===== config.mk =====
export PLATFORM = asap7
export DESIGN_NAME = mem_stage
export DESIGN_NICKNAME = d
export VERILOG_FILES = /design/src/rtl/mem_stage.sv
export SDC_FILE = /design/constraint.sdc
export NUM_CORES = 1
export LEC_CHECK = 0
export BUFFER_PORTS_ARGS = -buffer_cell BUFx3_ASAP7_75t_R
export CELL_PAD_IN_SITES_DETAIL_PLACEMENT = 0
export CELL_PAD_IN_SITES_GLOBAL_PLACEMENT = 1
export CORE_MARGIN = 1
export CORE_UTILIZATION = 40
export CORNER = BC
export DETAILED_ROUTE_END_ITERATION = 16
export GPL_TIMING_DRIVEN = 0
export PLACE_DENSITY = 0.85
export SYNTH_ARGS = -nofsm -noshare
export SYNTH_HDL_FRONTEND = slang
export SYNTH_SLANG_ARGS = --single-unit

===== constraint.sdc =====
# times in ps, capacitances in fF
create_clock -name clk_in -period 404 [get_ports clk_in]
set_clock_uncertainty 5 [all_clocks]
set_input_delay 60.6 -clock clk_in [delete_from_list [all_inputs] [get_ports clk_in]]
set_output_delay 60.6 -clock clk_in [all_outputs]
set_load 2 [all_outputs]

===== src/rtl/mem_stage.sv =====
// mem_stage: byte-serial load/store stage between EX/MEM and WB with upstream stall
module mem_stage #(
   parameter int CMD_W  = 6,
   parameter int ADDR_W = 32
) (
   input  logic              clk_in,
   input  logic              rst_in,
   input  logic              valid_in,
   input  logic [CMD_W-1:0]  cmdtype_in,
   input  logic [4:0]        rsd_addr_in,
   input  logic [31:0]       rsd_data_in,
   input  logic              write_rsd_in,
   input  logic [31:0]       store_data_in,
   output logic              stall_out,
   output logic              mem_req,
   output logic              mem_wr,
   output logic [ADDR_W-1:0] mem_addr,
   output logic [7:0]        mem_wdata,
   input  logic [7:0]        mem_rdata,
   input  logic              mem_ack,
   output logic              valid_out,
   output logic [4:0]        rsd_addr_out,
   output logic [31:0]       rsd_data_out,
   output logic              write_rsd_out
);
   // Memory command encodings; loads occupy LB..LHU and stores SB..SW contiguously.
   localparam logic [CMD_W-1:0] CMD_LB  = CMD_W'(10);
   localparam logic [CMD_W-1:0] CMD_LH  = CMD_W'(11);
   localparam logic [CMD_W-1:0] CMD_LW  = CMD_W'(12);
   localparam logic [CMD_W-1:0] CMD_LBU = CMD_W'(13);
   localparam logic [CMD_W-1:0] CMD_LHU = CMD_W'(14);
   localparam logic [CMD_W-1:0] CMD_SB  = CMD_W'(15);
   localparam logic [CMD_W-1:0] CMD_SH  = CMD_W'(16);
   localparam logic [CMD_W-1:0] CMD_SW  = CMD_W'(17);

   typedef enum logic [1:0] {IDLE, ACCESS, DONE} state_t;

   state_t              state_q, state_d;
   logic [CMD_W-1:0]    cmd_q, cmd_d;
   logic [ADDR_W-1:0]   base_q, base_d;
   logic [31:0]         sdata_q, sdata_d;
   logic [31:0]         asm_q, asm_d;
   logic [4:0]          rsd_q, rsd_d;
   logic                wen_q, wen_d;
   logic [1:0]          idx_q, idx_d;
   logic                valid_q, valid_d;
   logic [4:0]          out_rd_q, out_rd_d;
   logic [31:0]         out_data_q, out_data_d;
   logic                out_wr_q, out_wr_d;
   logic                in_mem, is_store, in_acc;
   logic [1:0]          last_idx;
   logic [31:0]         word, ext;

   assign in_mem   = cmdtype_in >= CMD_LB && cmdtype_in <= CMD_SW;
   assign is_store = cmd_q >= CMD_SB;
   assign in_acc   = state_q == ACCESS;
   assign last_idx = (cmd_q == CMD_LB || cmd_q == CMD_LBU || cmd_q == CMD_SB) ? 2'd0 :
                     (cmd_q == CMD_LH || cmd_q == CMD_LHU || cmd_q == CMD_SH) ? 2'd1 : 2'd3;

   assign stall_out     = in_acc || (state_q == IDLE && valid_in && in_mem);
   assign mem_req       = in_acc;
   assign mem_wr        = in_acc && is_store;
   assign mem_addr      = in_acc ? base_q + ADDR_W'(idx_q) : '0;
   assign mem_wdata     = mem_wr ? sdata_q[{idx_q, 3'b000} +: 8] : '0;
   assign valid_out     = valid_q;
   assign rsd_addr_out  = out_rd_q;
   assign rsd_data_out  = out_data_q;
   assign write_rsd_out = out_wr_q;

   // Merge the byte arriving now into the assembled word and extend it for the load type.
   always_comb begin
      word = asm_q;
      word[{idx_q, 3'b000} +: 8] = mem_rdata;
      ext = cmd_q == CMD_LB  ? {{24{word[7]}}, word[7:0]} :
            cmd_q == CMD_LH  ? {{16{word[15]}}, word[15:0]} :
            cmd_q == CMD_LBU ? {24'd0, word[7:0]} :
            cmd_q == CMD_LHU ? {16'd0, word[15:0]} : word;
   end

   // Next-state: accept records in IDLE, walk bytes in ACCESS, publish result into DONE.
   always_comb begin
      state_d    = state_q;
      cmd_d      = cmd_q;
      base_d     = base_q;
      sdata_d    = sdata_q;
      asm_d      = asm_q;
      rsd_d      = rsd_q;
      wen_d      = wen_q;
      idx_d      = idx_q;
      valid_d    = 1'b0;
      out_rd_d   = out_rd_q;
      out_data_d = out_data_q;
      out_wr_d   = out_wr_q;
      unique case (state_q)
         IDLE: begin
            if (valid_in && in_mem) begin
               cmd_d   = cmdtype_in;
               base_d  = ADDR_W'(rsd_data_in);
               sdata_d = store_data_in;
               rsd_d   = rsd_addr_in;
               wen_d   = write_rsd_in;
               idx_d   = 2'd0;
               asm_d   = 32'd0;
               state_d = ACCESS;
            end else if (valid_in) begin
               valid_d    = 1'b1;
               out_rd_d   = rsd_addr_in;
               out_data_d = rsd_data_in;
               out_wr_d   = write_rsd_in && rsd_addr_in != 5'd0;
            end
         end
         ACCESS: begin
            if (mem_ack) begin
               asm_d = is_store ? asm_q : word;
               idx_d = idx_q + 2'd1;
               if (idx_q == last_idx) begin
                  state_d    = DONE;
                  valid_d    = 1'b1;
                  out_rd_d   = rsd_q;
                  out_data_d = is_store ? 32'd0 : ext;
                  out_wr_d   = !is_store && wen_q && rsd_q != 5'd0;
               end
            end
         end
         default: state_d = IDLE;
      endcase
   end

   // State registers with synchronous active-low reset clearing everything.
   always_ff @(posedge clk_in) begin
      if (!rst_in) begin
         state_q    <= IDLE;
         cmd_q      <= '0;
         base_q     <= '0;
         sdata_q    <= '0;
         asm_q      <= '0;
         rsd_q      <= '0;
         wen_q      <= 1'b0;
         idx_q      <= '0;
         valid_q    <= 1'b0;
         out_rd_q   <= '0;
         out_data_q <= '0;
         out_wr_q   <= 1'b0;
      end else begin
         state_q    <= state_d;
         cmd_q      <= cmd_d;
         base_q     <= base_d;
         sdata_q    <= sdata_d;
         asm_q      <= asm_d;
         rsd_q      <= rsd_d;
         wen_q      <= wen_d;
         idx_q      <= idx_d;
         valid_q    <= valid_d;
         out_rd_q   <= out_rd_d;
         out_data_q <= out_data_d;
         out_wr_q   <= out_wr_d;
      end
   end
endmodule


Word-level counts from Yosys, hierarchy flattened:

Cells that the tools add are included.

* flip-flop bits (word level): 151
* bits in latches: 0
* memory bits (writable): 0
* ROM bits: 0
* output and inout port bits: 82
* word-level logic and storage cells: 99
* memories kept: 0

* $add $sub $neg: 3
* multiply operators: 0
* div/mod/pow operators: 0
* magnitude comparators: 3
* eq/ne operators: 14
* shifts and indexed selects: 3
* multiplexer cells: 41
* bitwise logic cells: 0
* reductions and logical operators: 23

Operators with widths (count)
* $mux W32: 13
* $pmux W32 S2: 2
* $add A32 B2 Y32: 1
* $bwmux W32: 1
* $shift A8 B7 Y32 const A: 1
* $shiftx A32 B6 Y8: 1
* $shiftx A8 B7 Y32: 1
* $eq A6 B4 Y1 const B: 5
* $mux W5: 4
* $mux W2: 7
* $ge A6 B4 Y1 const B: 2
* $pmux W5 S2: 1
* $reduce_bool A5 Y1: 2
* $logic_and A1 B1 Y1: 8
* $mux W1: 8
* $mux W8: 1
* $ne A2 B2 Y1 const B: 4
* $pmux W2 S2: 2
* $neg A5 Y7: 1
* $eq A6 B5 Y1 const B: 1
* $le A6 B5 Y1 const B: 1
* $reduce_and A3 Y1: 2
* $logic_or A1 B1 Y1: 5
* $reduce_and A5 Y1: 1
* 10 further kinds: 12

Longest topological paths before layout:

Gate-level depths: netlist of the first run.

* word-level depth: 11
* gate-level depth with buffers: 12
* mapped depth without buffers: 10

Worst setup path after synthesis of the first run:

OpenSTA, ideal clock, no wires.

* path kind: reg-to-output
* start: register idx_q[0]
* end: output mem_addr[31]
* data arrival time: 347.5 ps
* required time: 338.4 ps
* setup slack: -9.1 ps
* cell stages (with the launch flop): 13
* buffers on the path: 2
* cell sequence: DFFHQNx1 BUFx2 BUFx2 OR2x2 INVx1 FAx1 OR5x1 OR4x2 OR3x2 OR3x1 OR4x1 XOR2x2 AND2x4

* longest elaborated chain between the ends: 2

Ends and longest elaborated chain
* from (decl): line 45 `logic [1:0] idx_q, idx_d;`
* from (signal assigned): line 152 `idx_q <= idx_d;`
* $add A32 B2 Y32: line 63 `assign mem_addr = in_acc ? base_q + ADDR_W'(idx_q) : '0;`
* $mux W32: line 63
* to (decl): line 17 `output logic [ADDR_W-1:0] mem_addr,`

No other way between the ends.

Worst setup path after layout of the first run:

* start: register base_q[0]
* end: output mem_addr[30]

* longest elaborated chain between the ends: 2

Ends and longest elaborated chain
* from (decl): line 40 `logic [ADDR_W-1:0] base_q, base_d;`
* from (signal assigned): line 147 `base_q <= base_d;`
* $add A32 B2 Y32: line 63
* $mux W32: line 63

No other way between the ends.

==> reports/qor.yml, run 1 <==
clock_tree:
  clockBufferDepth: 2
  cts_root_buffer: "BUFx4"
  clock_latency_ps: 65
  cts_tree: "done"
  cts_sinks: 151
  ctsHtreeMaxLevel: 4
  cts-buffers-inserted: 17
  clk_pin_slew_ps: 13
synth:
  netlist_area_um2: 116
  async_reset_ff_share_pct: 0
  synth_top_area_share_pct: 37.9
  synth_seq_area_share_pct: 37.9
  synth_compound_area_share_pct: 29.4
  synth_area_leader_cell: "DFFHQNx1"
  synth.distinct_cells: 29
  synth_adder_area_share_pct: 0.289
  synth_ff_type: "DFFHQNx1"
  ys_top_cells_by_area: "DFFHQNx1 38%, OA211x2 13%, NAND2x1 7.7%"
  ys_ff_latch: 151
  syn_nets: 1019
  synth_cells: 930
  syn_area_per_cell_um2: 0.125
  ys_warn_count: 1
  synth_common_cells: "151 x DFFHQNx1, 130 x OA211x2, 102 x NAND2x1, 91 x INVx1, 75 x BUFx2"
  synth_comb_area_leader: "compound AO/OA/AOI/OAI gates"
  synth-xor-area-share_pct: 1.66
  yosys.area_share.simple_pct: 22.6
  synth.most_common_cell: "DFFHQNx1"
setup_path:
  crit_required_ps: 338
  crit_buf_inv: 3
  worstReg2RegStart: "idx_q[1]$_SDFFE_PN0P_"
  cp_max_fo: 7
  crit_type: "flip-flop to output port"
  cp_slowest_cell: "DFFHQNx1"
  rr_endpoint: "rsd_data_out[29]$_SDFFE_PN0P_"
  critPathCapture: "mem_addr[30]"
  endpoint_kind: "output port"
  crit_path_max_incr_delay_ps: 43
  path_delay_family: "simple AND/OR/NAND/NOR gates"
  reg2reg_slack_ps: 104
  critical_path_depth: 12
  rr_worst_depth: 10
  cp-start-kind: "flip-flop"
  crit_chain: "OR2x2 > INVx2 > FAx1 > OR5x1 > OR4x2 > OR3x2 > OR3x1 > BUFx3 > OR3x1 > NAND2x1 > AND3x1 > BUFx3"
  crit_start: "base_q[0]$_SDFFE_PN0P_"
  critPathArrivalTime_ps: 369
sta:
  max_freq_mhz: 2300
  tightest_slew_ps: 83.3
  finalCritPeriodShare_pct: 108
  fin_crit_ps: 435
  finalMaxSlewViolations: 0
  rsz0062_at_grt: "yes"
  hold_ws_ps: 5.40
  setup_violations: 10
  hold_violations: 0
  setup_slack_ps: -30.8
  slew_headroom_pct: 74.0
global_route:
  grt_max_degree: 17
  grt_use_total_pct: 10.3
  grt_first_pass_wirelength_um: 4660
  grt_pass1_vias: 8530
  grt_overflow: 0
power_and_ir_drop:
  p_seq_share_pct: 41.3
  p_switching_mw: 0.404
  power_frac_comb_pct: 16.9
  ir_worst_vdd_uv: 3320
  swShare_pct: 26.7
  clkPwrFrac_pct: 41.8
  p_int_mw: 1.11
  powerDensity_mw_per_mm2: 10600
  power_leakage_nw: 98.8
floorplanning:
  die-area_um2: 363
  initial_core_util_pct: 40.8
  ios: 170
  die_y_um: 19.0
  die_w_um: 19.0
  rows: 62
  core_um2: 285
placed_design:
  pre_cts_slack_ps: -33.8
  gp_congestion: 0.599
  hpwl_um: 2390
  placedCellCount: 1222
  placed_area_um2: 135
  portBuffers: 168
routing:
  route.detailed.drc: 0
  post_drt_wl_per_cell_um: 2.46
  first_iter_violations: 291
  drt_pass1_iterations: 4
  routed_via_density: 7.56
  dr_total_vias: 9606
  ant_nets: 0
  wl_um: 3120
cells_and_area:
  multi_input_area_um2: 62.8
  num_antenna_cells: 0
  fin_cells: 1270
  num-nets-final: 1222
  drive_above_1_share_pct: 46.6
  final_area_um2: 143
  nFillCells: 1501
  fin_util_pct: 50.1
  area_delta_synth_final_pct: 22.9
  regArea_um2: 44.0
run_status:
  status: "finished, violations left"
  violations: "setup timing"
flow_run:
  maxCapViolCount: 0
worst_hold_path:
  hp-class: "input pin to flip-flop"
## sequential cells by signal (all words and copies together), names as in the netlist, 5 cells and up
register      count
rsd_data_out     32
sdata_q          32
base_q           32
cmd_q             6
rsd_addr_out      5
asm_q            32
rsd_q             5
## cells by family (layout without fill, tap and decap cells)
group / Yosys count / count (layout)
adders and majority gates: 2 / 2
DFF: 151 / 151
xor gates and xnor gates: 12 / 12
buffers and inverters: 166 / 382
and+or+nand+nor: 294 / 294
AOI/OAI and AO/OA: 305 / 305
## worst min path at each step
stage                                   from                            end  slack [ps]  depth (start not counted)
5_1_grt                              mem_ack        state_q[1]$_SDFFE_PN0P_         0.9                          2
4_1_cts                              mem_ack        state_q[1]$_SDFFE_PN0P_           4                          2
2_1_floorplan          cmd_q[5]$_SDFFE_PN0P_          cmd_q[5]$_SDFFE_PN0P_          43                          2
6_report                             mem_ack        state_q[1]$_SDFFE_PN0P_           5                          2
3_5_place_dp   rsd_data_out[26]$_SDFFE_PN0P_  rsd_data_out[26]$_SDFFE_PN0P_          47                          2
3_3_place_gp   rsd_data_out[30]$_SDFFE_PN0P_  rsd_data_out[30]$_SDFFE_PN0P_          47                          2
## layout make-up
type / count / share of cell area (%)
flip-flops and latches: 151 / 30.8
multi-input cells: 613 / 44.0
clock inverters: 10 / 1.08
plain buffers: 73 / 3.78
clock buffers: 22 / 3.46
inverters: 91 / 2.81
repair buffers: 186 / 11.5
well taps: 124 / 2.53
## power by group through the flow
| stage | clock, mW | combinational (mW) | sequential, mW |
|---|---|---|---|
| final | 0.634 | 0.256 | 0.625 |
| after detailed placement | 0 | 0.254 | 0.643 |
| after global placement | 0 | 0.254 | 0.643 |
| after floorplan | 0 | 0.168 | 0.641 |
| after CTS | 0.636 | 0.256 | 0.626 |
| after global routing | 0.654 | 0.266 | 0.626 |
## timing repair
action                                  in CTS  in global routing
resized for setup                           10                  2
endpoints found under the setup margin      21                 20
setup buffers                               10                  9
pin swaps                                   16                 13
hold buffers                                 0                  0
## per-layer routing
metal | vias up | track usage, % | wire length (µm) | part of all wire (%)
M2 | 5107 | 24.8 | 1250 | 40
M3 | 688 | 19.1 | 1400 | 45
M6 | 2 | 0 | 0 | 0
M1 | 3680 | - | - | -
M4 | 127 | 3.05 | 336 | 11
M7 | - | 0 | 0 | 0
M5 | 2 | 3.61 | 145 | 4.6
## stage by stage
stage               TNS (ps)  power [mW]
floorplan                  0       0.810
global placement       -67.8       0.897
detailed placement     -76.1       0.897
CTS                     -387        1.52
global route            -352        1.55
finish                  -194        1.51
## placed cells by master, fill, tap and decap left out, types with 2 or more instances in the layout
cell type    n
AND3x1      48
BUFx10      16
NAND2x1    101
OR4x1        7
INVx5        3
BUFx12       3
OA211x2    130
AND4x1       4
INVx6        3
OR3x1       22
BUFx24       2
BUFx2       72
AOI21x1      2
NOR2x1      40
BUFx6f       4
AO32x1       3
BUFx3      183
AO22x1      30
AND5x1       2
XOR2x2      12
OR5x1        6
OA21x2      35
OR2x2       14
INVx1       89
AO21x1      70
DFFHQNx1   151
AND2x2      45
OAI21x1     10
INVx2        2
AO221x1     24
Note: power is estimated with default switching activity, not from simulation.
==> run 2: changes to the inputs <==
--- a/config.mk
+++ b/config.mk
@@ -5,14 +5,14 @@
 export SDC_FILE = /design/constraint.sdc
 export NUM_CORES = 1
 export LEC_CHECK = 0
+export ABC_AREA = 1
 export BUFFER_PORTS_ARGS = -buffer_cell BUFx3_ASAP7_75t_R
 export CELL_PAD_IN_SITES_DETAIL_PLACEMENT = 0
 export CELL_PAD_IN_SITES_GLOBAL_PLACEMENT = 1
 export CORE_MARGIN = 1
-export CORE_UTILIZATION = 40
+export CORE_UTILIZATION = 41
 export CORNER = BC
 export DETAILED_ROUTE_END_ITERATION = 16
-export GPL_TIMING_DRIVEN = 0
 export PLACE_DENSITY = 0.85
 export SYNTH_ARGS = -nofsm -noshare
 export SYNTH_HDL_FRONTEND = slang
==> reports/qor.yml, run 2 <==
setup_path:
  cp-start-kind: "flip-flop"
  crit_path_max_incr_delay_ps: 46
  crit_required_ps: 338
  cp_slowest_cell: "DFFHQNx1"
  cp_max_fo: 4
  critPathArrivalTime_ps: 322
  crit_type: "flip-flop to output port"
  endpoint_kind: "output port"
  crit_chain: "INVx4 > NAND2x2 > INVx1 > FAx1 > NOR2x1 > AND3x2 > AND2x2 > NAND2x1 > INVx1 > NAND2x1 > OAI21x1 > OA211x2 > BUFx3"
run_status:
  status: "complete, no violations"
placed_design:
  hpwl_um: 2510
  portBuffers: 169
  gp_congestion: 0.581
  pre_cts_slack_ps: 31.5
  placed_area_um2: 153
synth:
  synth_area_leader_cell: "DFFHQNx1"
  synth_ff_type: "DFFHQNx1"
  synth_cells: 1150
  synth_top_area_share_pct: 31.7
  syn_area_per_cell_um2: 0.121
  synth.most_common_cell: "DFFHQNx1"
  synth_common_cells: "151 x DFFHQNx1, 135 x INVx1, 121 x OA21x2, 114 x NOR2x1, 108 x NAND2x1"
  async_reset_ff_share_pct: 0
  syn_nets: 1239
  yosys.area_share.simple_pct: 25.7
  synth_compound_area_share_pct: 32.7
  ys_top_cells_by_area: "DFFHQNx1 32%, OA21x2 8.9%, AOI21x1 7.3%"
  synth_seq_area_share_pct: 31.7
  synth_comb_area_leader: "compound AO/OA/AOI/OAI gates"
  ys_ff_latch: 151
  ys_warn_count: 1
  synth.distinct_cells: 38
  synth_adder_area_share_pct: 0.147
  netlist_area_um2: 139
  synth-xor-area-share_pct: 0.241
routing:
  drt_pass1_iterations: 4
  route.detailed.drc: 0
  routed_via_density: 7.31
  routedLengthm2_um: 1360
  dr_total_vias: 10500
  first_iter_violations: 223
  wl_m3_um: 1480
  wl_m4_um: 299
  wl_um: 3290
  ant_nets: 0
  post_drt_wl_per_cell_um: 2.30
cells_and_area:
  layout_commonest_cell: "BUFx3"
  nFillCells: 1690
  drive_above_1_share_pct: 36.9
  num_antenna_cells: 0
  num-nets-final: 1375
  area_delta_synth_final_pct: 15.1
  final_area_um2: 160
  final_cell_mix: "194 x BUFx3, 151 x DFFHQNx1, 130 x INVx1, 121 x OA21x2, 113 x NOR2x1"
power_and_ir_drop:
  power_frac_comb_pct: 19.0
  powerDensity_mw_per_mm2: 9820
  p_int_mw: 1.13
  clkPwrFrac_pct: 41.1
  power_leakage_nw: 105
  swShare_pct: 28.2
  ir_worst_vdd_uv: 3710
  p_seq_share_pct: 39.9
  p_switching_mw: 0.444
sta:
  fin_crit_ps: 387
  finalMaxSlewViolations: 0
  max_freq_mhz: 2580
  tns_ps: 0
  rsz0062_at_grt: "no"
  setup_violations: 0
  slew_headroom_pct: 45.8
  tightest_slew_ps: 174
  finalCritPeriodShare_pct: 95.9
  hold_violations: 0
  setup_slack_ps: 16.7
clock_tree:
  hold_buffers: 0
  clockBufferDepth: 2
  cts_sinks: 151
  clock_latency_ps: 64
  ctsHtreeMaxLevel: 4
  clk_pin_slew_ps: 16
  cts_tree: "done"
  cts-buffers-inserted: 17
  cts_root_buffer: "BUFx4"
global_route:
  grt_overflow: 0
  grt_pass1_vias: 9431
  grt_max_degree: 80
  grt_use_total_pct: 9.67
  grt_first_pass_wirelength_um: 5050
floorplanning:
  die_y_um: 20.4
  ios: 170
  initial_core_util_pct: 41.9
  rows: 67
  die_w_um: 20.4
  core_um2: 332
  die-area_um2: 417
flow_run:
  maxCapViolCount: 0
worst_hold_path:
  hp-class: "input pin to flip-flop"
-- run 2: critical path: cells and delay by family (launching register included) --
family | cells | cell delay (ps)
and+or+nand+nor | 6 | 99
buffers and inverters | 4 | 51
DFF | 1 | 46
AOI/OAI and AO/OA | 2 | 36
adders and majority gates | 1 | 22
-- run 2: path summary, 6_finish.rpt --
kind	from	endpoint	slack, ps	cells after the start
hold / removal	rsd_data_in[10]	base_q[10]$_SDFFE_PN0P_	6	2
setup / recovery	idx_q[0]$_SDFFE_PN0P_	mem_addr[20]	17	13
setup reg to reg	state_q[0]$_SDFFE_PN0P_	rsd_data_out[7]$_SDFFE_PN0P_	83	8
hold reg to reg	rsd_data_out[5]$_SDFFE_PN0P_	rsd_data_out[5]$_SDFFE_PN0P_	39	3
-- run 2: cell type report --
class	count	area [µm²]	share of cell area, %
Multi-Input combinational cell	776	82.0	51.2
Sequential cell	151	44.0	27.5
Timing Repair Buffer	196	17.3	10.8
Inverter	144	6.55	4.09
Clock buffer	24	5.38	3.36
Tap cell	134	3.91	2.44
Clock inverter	8	1.01	0.628
-- run 2: timing repair --
action,in CTS,in global routing
setup buffers,5,1
endpoints found under the setup margin,11,5
pin swaps,3,3
cloned,0,0
resized for setup,3,3
-- run 2: cells by family (layout without fill, tap and decap cells) --
kind of cell,Yosys count,after routing
AND/OR/NAND/NOR,361,361
buffers and inverters,223,372
flip-flops,151,151
adder cells (fa/ha/maj),1,1
AO/OA/AOI/OAI,412,412
XOR/XNOR,2,2
-- run 2: stage by stage --
step | hold WS [ps] | total power [mW] | std cells | util (%)
floorplan | 38.9 | 0.877 | 1150 | -
global placement | 38.6 | 0.942 | 1395 | 46.1
detailed placement | 38.9 | 0.944 | 1395 | 46.1
CTS | 3.42 | 1.58 | 1432 | 48.2
global route | 1.00 | 1.61 | 1433 | 48.2
finish | 5.88 | 1.57 | 1433 | 48.2
-- run 2: power by group through the flow --
| stage | clock network (mW) | registers, mW | logic (mW) |
|---|---|---|---|
| floorplan | 0 | 0.642 | 0.234 |
| global placement | 0 | 0.645 | 0.297 |
| detailed placement | 0 | 0.645 | 0.298 |
| CTS | 0.650 | 0.628 | 0.299 |
| global route | 0.668 | 0.628 | 0.312 |
| finish | 0.645 | 0.628 | 0.299 |
-- run 2: routing by layer --
metal	global-route usage, %	up-vias	share of wire [%]
M3	17.7	572	45
M2	23.2	5711	41
M6	0	0	0
M5	3.45	0	4.4
M7	0	-	0
M4	3.10	116	9.1
M1	-	4083	-
==> run 3: changes to the inputs <==
==> config.mk (replaced) <==
export PLATFORM = asap7
export DESIGN_NAME = mem_stage
export DESIGN_NICKNAME = d
export VERILOG_FILES = /design/src/rtl/mem_stage.sv
export SDC_FILE = /design/constraint.sdc
export NUM_CORES = 1
export LEC_CHECK = 0
export ABC_AREA = 0
export BUFFER_PORTS_ARGS = -buffer_cell BUFx3_ASAP7_75t_R
export CELL_PAD_IN_SITES_DETAIL_PLACEMENT = 0
export CELL_PAD_IN_SITES_GLOBAL_PLACEMENT = 1
export CORE_MARGIN = 1
export CORE_UTILIZATION = 44
export CORNER = BC
export DETAILED_ROUTE_END_ITERATION = 16
export PLACE_DENSITY = 0.88
export SYNTH_ARGS = -nofsm -noshare
export SYNTH_HDL_FRONTEND = slang
export SYNTH_SLANG_ARGS = --single-unit
==> constraint.sdc (replaced) <==
# times in ps, capacitances in fF
create_clock -name clk_in -period 380 [get_ports clk_in]
set_clock_uncertainty 5 [all_clocks]
set_input_delay 57 -clock clk_in [delete_from_list [all_inputs] [get_ports clk_in]]
set_output_delay 57 -clock clk_in [all_outputs]
set_load 2 [all_outputs]
==> reports/qor.yml, run 3 (synthesized netlist as in run 1, its figures left out) <==
setup_path:
  path_delay_family: "simple AND/OR/NAND/NOR gates"
  critPathArrivalTime_ps: 352
  crit_buf_inv: 2
  crit_required_ps: 318
  endpoint_kind: "output port"
  cp_max_fo: 5
  crit_path_max_incr_delay_ps: 38
  cp-start-kind: "flip-flop"
  reg2reg_slack_ps: 55
  crit_chain: "OR2x2 > INVx2 > FAx1 > OR5x1 > OR4x2 > OR3x2 > OR3x1 > OR4x1 > XOR2x2 > AND2x4 > BUFx6f"
  cp_slowest_cell: "DFFHQNx1"
  crit_type: "flip-flop to output port"
  rr_worst_depth: 8
  worstReg2RegStart: "idx_q[0]$_SDFFE_PN0P_"
  rr_endpoint: "rsd_data_out[26]$_SDFFE_PN0P_"
clock_tree:
  cts-buffers-inserted: 17
  cts_tree: "done"
  cts_root_buffer: "BUFx4"
  clock_latency_ps: 66
  clockBufferDepth: 2
  clk_pin_slew_ps: 13
  ctsHtreeMaxLevel: 4
  cts_sinks: 151
routing:
  dr_total_vias: 9215
  routed_via_density: 7.62
  drt_pass1_iterations: 4
  first_iter_violations: 248
  post_drt_wl_per_cell_um: 2.27
  route.detailed.drc: 0
  ant_nets: 0
  wl_um: 2740
power_and_ir_drop:
  power_leakage_nw: 96.5
  total_power_mw: 1.64
  ir_worst_vdd_uv: 4880
  powerDensity_mw_per_mm2: 11800
sta:
  setup_slack_ps: -34.3
  max_freq_mhz: 2410
  hold_violations: 0
  fin_crit_ps: 414
  rsz0062_at_grt: "yes"
  tightest_slew_ps: 178
  finalMaxSlewViolations: 0
  setup_violations: 14
  tns_ps: -260
  finalCritPeriodShare_pct: 109
  slew_headroom_pct: 44.5
placed_design:
  pre_cts_slack_ps: 14.0
  placed_area_um2: 131
  gp_congestion: 0.560
  portBuffers: 169
  hpwl_um: 1990
cells_and_area:
  final_area_um2: 140
  final_cell_mix: "197 x BUFx3, 151 x DFFHQNx1, 130 x OA211x2, 101 x NAND2x1, 90 x INVx1"
  num-nets-final: 1167
  area_delta_synth_final_pct: 20.2
  fin_util_pct: 54.1
  num_antenna_cells: 0
  nFillCells: 1371
  drive_above_1_share_pct: 43.8
  layout_commonest_cell: "BUFx3"
worst_hold_path:
  whs_path_depth: 2
  hp-start: "store_data_in[16]"
  holdPathEnd: "sdata_q[16]$_SDFFE_PN0P_"
  hp-class: "input pin to flip-flop"
global_route:
  grt_max_degree: 91
  grt_use_total_pct: 9.71
  grt_overflow: 0
  grt_first_pass_wirelength_um: 4220
  grt_pass1_vias: 8003
floorplanning:
  initial_core_util_pct: 45.0
  die-area_um2: 333
  rows: 59
  die_w_um: 18.3
  ios: 170
  die_y_um: 18.3
  core_um2: 258
run_status:
  status: "finished, violations left"
  violations: "setup timing"
flow_run:
  maxCapViolCount: 0
==> run 3: cell count changes in the layout (fill, tap and decap cells not counted), moves of 24 or more <==
cell	before	now
INVx1	130	90
AND2x2	15	45
OA21x2	121	35
OA211x2	41	130
NAND2x2	28	1
NOR2x1	113	40
AO221x1	0	24
OAI21x1	81	10
NOR2x2	25	0
AO22x1	0	30
AOI21x1	87	2
==> run 3: worst max path at each step <==
| stage | startpoint | end | slack [ps] | cells after the start |
|---|---|---|---|---|
| after CTS | idx_q[0]$_SDFFE_PN0P_ | mem_addr[31] | -41 | 11 |
| final | idx_q[0]$_SDFFE_PN0P_ | mem_addr[31] | -34 | 11 |
| after floorplan | idx_q[0]$_SDFFE_PN0P_ | mem_addr[31] | -12 | 12 |
| after detailed placement | base_q[0]$_SDFFE_PN0P_ | mem_addr[31] | 14 | 11 |
| after global routing | base_q[0]$_SDFFE_PN0P_ | mem_addr[31] | -46 | 11 |
| after global placement | base_q[0]$_SDFFE_PN0P_ | mem_addr[31] | 17 | 11 |
==> run 3: final cells by class <==
class	instances	area, µm²	area share, %
Clock buffer	23	5.58	4.00
Clock inverter	9	1.62	1.16
Inverter	91	3.99	2.86
Multi-Input combinational cell	613	62.9	45.0
Sequential cell	151	44.0	31.5
Tap cell	118	3.44	2.46
Timing Repair Buffer	204	18.2	13.0
==> run 3: layer usage <==
layer	wire (µm)	GRT usage, %	up-vias
M1	-	-	3570
M2	1130	24.9	4895
M3	1180	16.8	632
M4	303	2.84	118
M5	124	3.46	0
M6	0	0	0
M7	0	0	-
==> run 3: timing repair <==
| action | 4_1_cts | 5_1_grt |
|---|---|---|
| setup endpoints to repair | 13 | 18 |
| setup buffers | 8 | 6 |
| resized for setup | 7 | 0 |
| hold endpoints to repair | 0 | 1 |
| hold buffers | 0 | 1 |
| pin swaps | 11 | 2 |
==> run 3: report_power, final <==
| part | internal (mW) | total (mW) | switching, mW | leakage (nW) |
|---|---|---|---|---|
| clock | 0.444 | 0.719 | 0.274 | 6.31 |
| sequential | 0.647 | 0.666 | 0.0186 | 24.7 |
| combinational | 0.134 | 0.258 | 0.124 | 65.5 |
| total | 1.23 | 1.64 | 0.417 | 96.5 |
==> run 3: through the flow <==
| step | cells | hold slack, ps |
|---|---|---|
| after floorplan | 930 | 42.7 |
| after global placement | 1163 | 45.2 |
| after detailed placement | 1163 | 44.7 |
| after CTS | 1203 | 0.957 |
| after global routing | 1209 | 1.11 |
| final | 1209 | 4.27 |
